[config.mk]
export PLATFORM = ihp-sg13g2
export DESIGN_NAME = conv_window_feeder
export DESIGN_NICKNAME = d
export VERILOG_FILES = /design/src/rtl/conv_window_feeder.sv
export SDC_FILE = /design/constraint.sdc
export NUM_CORES = 2
export LEC_CHECK = 0
export BUFFER_PORTS_ARGS = -buffer_cell sg13g2_buf_2
export CAP_MARGIN = 20
export CORE_MARGIN = 30
export CORE_UTILIZATION = 40
export DETAILED_ROUTE_END_ITERATION = 7
export GPL_ROUTABILITY_DRIVEN = 0
export GPL_TIMING_DRIVEN = 0
export HOLD_SLACK_MARGIN = 0.05
export SYNTH_ARGS = -nofsm -noshare
export SYNTH_HDL_FRONTEND = slang
export SYNTH_SLANG_ARGS = --single-unit
export TNS_END_PERCENT = 30
[constraint.sdc]
create_clock -name clk -period 14.4 [get_ports clk]
set_input_delay 1.44 -clock clk [delete_from_list [all_inputs] [get_ports clk]]
set_output_delay 1.44 -clock clk [all_outputs]
set_load 0.05 [all_outputs]
[src/rtl/conv_window_feeder.sv]
// rtl/conv_window_feeder.sv - F x F x CIN sliding-window feeder (optional win_last via CONV_WINDOW_FEEDER_LAST_EN)
module conv_window_feeder #(
    parameter int WIDTH  = 8,
    parameter int F      = 5,
    parameter int CIN    = 3,
    parameter int IMG_W  = 32,
    parameter int IMG_H  = 32,
    parameter int STRIDE = 1
) (
    input  logic                 clk,
    input  logic                 rst,
    input  logic [WIDTH*CIN-1:0] in_data,
    input  logic                 in_valid,
    output logic                 in_ready,
    output logic [WIDTH-1:0]     win [0:CIN*F*F-1],
    output logic                 win_valid,
    input  logic                 win_ready
`ifdef CONV_WINDOW_FEEDER_LAST_EN
    ,
    output logic                 win_last
`endif
);

    localparam int CW = (IMG_W > 1) ? $clog2(IMG_W) : 1;
    localparam int RW = (IMG_H > 1) ? $clog2(IMG_H) : 1;
    localparam int LAST_ROW = IMG_H - 1 - ((IMG_H - F) % STRIDE);
    localparam int LAST_COL = IMG_W - 1 - ((IMG_W - F) % STRIDE);

    logic [CW-1:0]    col;
    logic [RW-1:0]    row;
    logic             accept;
    logic             complete;
    logic             last_pos;

    // lb[c][0] holds the oldest buffered row, lb[c][F-2] the most recent one
    logic [WIDTH-1:0] lb      [CIN][F-1][IMG_W];
    logic [WIDTH-1:0] sw      [CIN][F][F];
    logic [WIDTH-1:0] new_col [CIN][F];
    logic [WIDTH-1:0] nxt     [CIN][F][F];

    assign in_ready = !win_valid || win_ready;
    assign accept   = in_valid && in_ready;

    // Build the incoming column and the window as it will look after this accept
    always_comb begin
        for (int c = 0; c < CIN; c++) begin
            for (int r = 0; r < F - 1; r++) begin
                new_col[c][r] = lb[c][r][col];
            end
            new_col[c][F-1] = in_data[c*WIDTH +: WIDTH];
            for (int r = 0; r < F; r++) begin
                for (int k = 0; k < F - 1; k++) begin
                    nxt[c][r][k] = sw[c][r][k+1];
                end
                nxt[c][r][F-1] = new_col[c][r];
            end
        end
    end

    // Decide whether the pixel at (row, col) closes a strided output position
    always_comb begin
        complete = (int'(row) >= F - 1) && (int'(col) >= F - 1) &&
                   (((int'(row) - (F - 1)) % STRIDE) == 0) &&
                   (((int'(col) - (F - 1)) % STRIDE) == 0);
        last_pos = (int'(row) == LAST_ROW) && (int'(col) == LAST_COL);
    end

    // Line buffers and shift window; contents are masked by the counters so no reset
    always_ff @(posedge clk) begin
        if (accept) begin
            for (int c = 0; c < CIN; c++) begin
                for (int j = 0; j < F - 2; j++) begin
                    lb[c][j][col] <= lb[c][j+1][col];
                end
                lb[c][F-2][col] <= in_data[c*WIDTH +: WIDTH];
                for (int r = 0; r < F; r++) begin
                    for (int k = 0; k < F; k++) begin
                        sw[c][r][k] <= nxt[c][r][k];
                    end
                end
            end
        end
    end

    // Raster counters and the registered output window with its valid flag
    always_ff @(posedge clk or posedge rst) begin
        if (rst) begin
            col       <= '0;
            row       <= '0;
            win_valid <= 1'b0;
            for (int i = 0; i < CIN*F*F; i++) begin
                win[i] <= '0;
            end
`ifdef CONV_WINDOW_FEEDER_LAST_EN
            win_last  <= 1'b0;
`endif
        end else begin
            if (accept) begin
                if (col == CW'(IMG_W - 1)) begin
                    col <= '0;
                    if (row == RW'(IMG_H - 1)) begin
                        row <= '0;
                    end else begin
                        row <= row + 1'b1;
                    end
                end else begin
                    col <= col + 1'b1;
                end
            end
            if (accept && complete) begin
                win_valid <= 1'b1;
                for (int c = 0; c < CIN; c++) begin
                    for (int r = 0; r < F; r++) begin
                        for (int k = 0; k < F; k++) begin
                            win[c*F*F + r*F + k] <= nxt[c][r][k];
                        end
                    end
                end
`ifdef CONV_WINDOW_FEEDER_LAST_EN
                win_last  <= last_pos;
`endif
            end else if (win_ready) begin
                win_valid <= 1'b0;
            end
        end
    end

`ifndef CONV_WINDOW_FEEDER_LAST_EN
    logic unused_last;
    assign unused_last = last_pos;
`endif

endmodule

==> impl_metrics.py <==
metrics = {
    "drt": {
        "drt_iter0_markers": 28400,
        "first_pass_iters": 8,
        "wire_per_inst_um": 73.5,
        "metal3_length_um": 685000,
        "wl_metal2_um": 582000,
        "viasPerCell": 7.72,
        "vias": 173000,
        "dr_wl_metal4_um": 295000,
        "ant_nets": 0,
        "drc": 0,
        "drt_wl_total_um": 1640000,
    },
    "min_path": {
        "hp-class": "reg -> reg",
    },
    "critical_path": {
        "crit_required_ps": 14850,
        "cp_slowest_cell": "buf_1",
        "worst-r2r-setup-slack_ps": 9490,
        "critPathMaxFanout": 12,
        "critPathTopFamily": "buffers and inverters",
        "worstSetupPathType": "reg -> reg",
        "start_kind": "flip-flop",
        "crit_chain": "buf_8 > buf_1 > nor2b_1 > buf_8 > buf_8 > buf_1 > buf_8 > buf_1 > buf_8 > buf_1 > buf_4 > buf_1 > nand3_1 > nand4_1 > nor4_2 > o21ai_1",
        "timing.critical_path.slowest_cell_delay_ps": 740,
        "path_buf_inv": 11,
        "crit_path_end_kind": "flip-flop",
        "worstPathArrival_ps": 5350,
    },
    "sta": {
        "skew_ps": 59.9,
        "setup_viol": 0,
        "finalCriticalPeriod_ps": 4910,
        "slew_viol_final": 0,
        "drv_fanout": 32,
        "timing.fmax_ghz": 0.204,
        "slew_headroom_pct": 49.5,
        "hold_violations": 0,
        "rsz0062_at_grt": "false",
        "finalCritPeriodShare_pct": 34.1,
        "tightestPinTransition_ps": 1270,
    },
    "grt": {
        "grt_pass1_vias": 152000,
        "grt_pass1_wl_um": 2020000,
        "antenna_found_initial": 105,
        "grt_max_degree": 17,
        "grt-ovfl-total": 0,
        "grt_usage_pct": 20.2,
    },
    "floorplan": {
        "fp.dieW_um": 1000,
        "die-area_sq_um": 1000000,
        "row_count": 248,
        "coreArea_sq_um": 882000,
        "initial_core_util_pct": 40.2,
        "dieHeight_um": 1000,
        "io_pins": 630,
        "tap_cells": 0,
    },
    "clocking": {
        "cts.sinks": 4163,
        "clk_pin_slew_ps": 30,
        "cts_setup_buffers": 0,
        "ctsLongestPathBuffers": 5,
        "cts_resized": 0,
        "cts-root-buf": "buf_16",
        "htree_num_levels": 7,
        "clkLatencyLatePin_ps": 620,
        "cts_tree": "built",
        "cts_buffers": 718,
        "cts_hold_buf": 0,
    },
    "placed_design": {
        "post_dp_cell_area_sq_um": 397000,
        "io_buffers": 604,
        "hpwl_um": 1350000,
    },
    "synth": {
        "syn_area_sq_um": 354000,
        "ys.warnings.count": 1,
        "yosysSeqAreaShare_pct": 57.6,
        "yosysUniqueCellTypes": 33,
        "synth-seq-cells": 4163,
        "postSynthCellCount": 15800,
        "syn_avg_cell_area_sq_um": 22.4,
    },
    "layout": {
        "regArea_sq_um": 204000,
        "fin_area_sq_um": 431000,
        "multiInputGateArea_sq_um": 120000,
        "fill_cells": 48000,
        "layout.nets": 22200,
        "layout-drive-gt1-share_pct": 13.7,
        "area_delta_synth_final_pct": 21.7,
    },
    "power_and_ir_drop": {
        "p_leak_uw": 31.5,
        "vdd_drop_max_mv": 4.93,
        "pwr_density_cell_nw_per_um2": 131,
        "total_power_uw": 56400,
    },
    "outcome": {
        "violations": "max-capacitance violations, max-fanout violations",
        "status": "complete, but fails checks",
    },
    "job": {
        "maxCapViolCount": 1,
    },
}
==> worst reg2reg max path: stages, from the launching register on <==
cell      delay [ps]
dfrbpq_1         200
buf_8            100
buf_1            330
nor2b_1          220
buf_8            120
buf_8            100
buf_1            740
buf_8            340
buf_1            710
buf_8            260
buf_1            340
buf_4            260
buf_1            390
nand3_1          190
nand4_1          120
nor4_2           180
o21ai_1          150
==> cells in the mapped netlist, drive strengths merged <==
master,count,area share (%)
nand4,372,1.1
tiehi,1,0.0020
nor4,92,0.56
nor2,1400,2.9
o21ai,804,2.1
mux2,3498,18
or4,10,0.041
or3,1,0.0036
nand3,1362,3.5
nor2b,10,0.032
inv,4,0.0082
buf,1669,8.6
a21oi,1386,3.6
and3,3,0.011
a21o,1,0.0036
nand2,978,2.0
dfrbpq,4163,58
and2,7,0.018
nand2b,9,0.023
and4,2,0.0082
a22oi,15,0.046
xnor2,9,0.037
==> metrics by stage <==
stage / worst slack (ps) / TNS, ps / instances / hold slack [ps] / util [%]
floorplan: 2500 / 0 / 19300 / 259 / -
CTS: 9940 / 0 / 22200 / 218 / 48.8
finish: 9490 / 0 / 22400 / 280 / 48.9
detailed placement: 9920 / 0 / 21500 / 275 / 45.1
global placement: -5060 / -1979720 / 20000 / 269 / 43.7
global route: 9640 / 0 / 22300 / 225 / 48.8
==> cells by family (layout without fill, tap and decap cells) <==
group | count (synthesis) | in the layout | synth area share, %
simple gates | 4246 | 4246 | 10.2
flops | 4163 | 4163 | 57.6
mux | 3498 | 3498 | 17.9
compound gates | 2206 | 2206 | 5.67
buf+inv | 1673 | 4540 | 8.63
xor+xnor | 9 | 9 | 0.0369
other cells | 1 | 3689 | 0.00205
==> cell usage in the layout (no fill, tap or decap), drive strengths merged, types with 7 or more instances in the layout <==
master,Yosys,routed
a21oi,1386,1386
a22oi,15,15
and2,7,7
antennanp,0,137
buf,1669,4536
dfrbpq,4163,4163
mux2,3498,3498
nand2,978,978
nand2b,9,9
nand3,1362,1362
nand4,372,372
nor2,1400,1400
nor2b,10,10
nor4,92,92
o21ai,804,804
or4,10,10
tiehi,1,3552
xnor2,9,9
==> cell type report <==
class	instances	share of cell area, %
Clock buffer	728	7.66
Sequential cell	4163	47.3
Timing Repair Buffer	2139	4.02
Multi-Input combinational cell	9959	27.8
Inverter	4	0.00673
Tie cell	3552	5.98
Antenna cell	137	0.173
Buffer	1669	7.08
==> power breakdown <==
group          switching, uW  total, uW  internal, uW
combinational          14400      22000          7620
sequential              1590      23200         21600
clock                   3890      11300          7360
total                  19900      56400         36500
==> flip-flops by register name, summed over array words and instances, names as in the netlist <==
signal / flops
row: 5
sw: 480
win: 600
lb: 3072
col: 5
win_valid: 1
==> path summary, 6_finish.rpt <==
kind	startpoint	endpoint	depth (start not counted)
max reg2reg	col[2]	sw[2][164]	16
max in group asynchronous	rst	win[128]	10
min	lb[1][305]	lb[1][305]	2
min in group asynchronous	rst	win[324]	4
min reg2reg	lb[1][305]	lb[1][305]	2
max	col[2]	sw[2][164]	16
==> metal layers <==
| layer | global-route usage [%] | vias up | part of all wire, % |
|---|---|---|---|
| Metal1 | - | 68200 | - |
| Metal2 | 39.2 | 82900 | 35 |
| Metal3 | 31.9 | 17600 | 42 |
| Metal4 | 8.53 | 3916 | 18 |
| Metal5 | 2.29 | - | 4.9 |
Power figures use the tool's default switching activity.
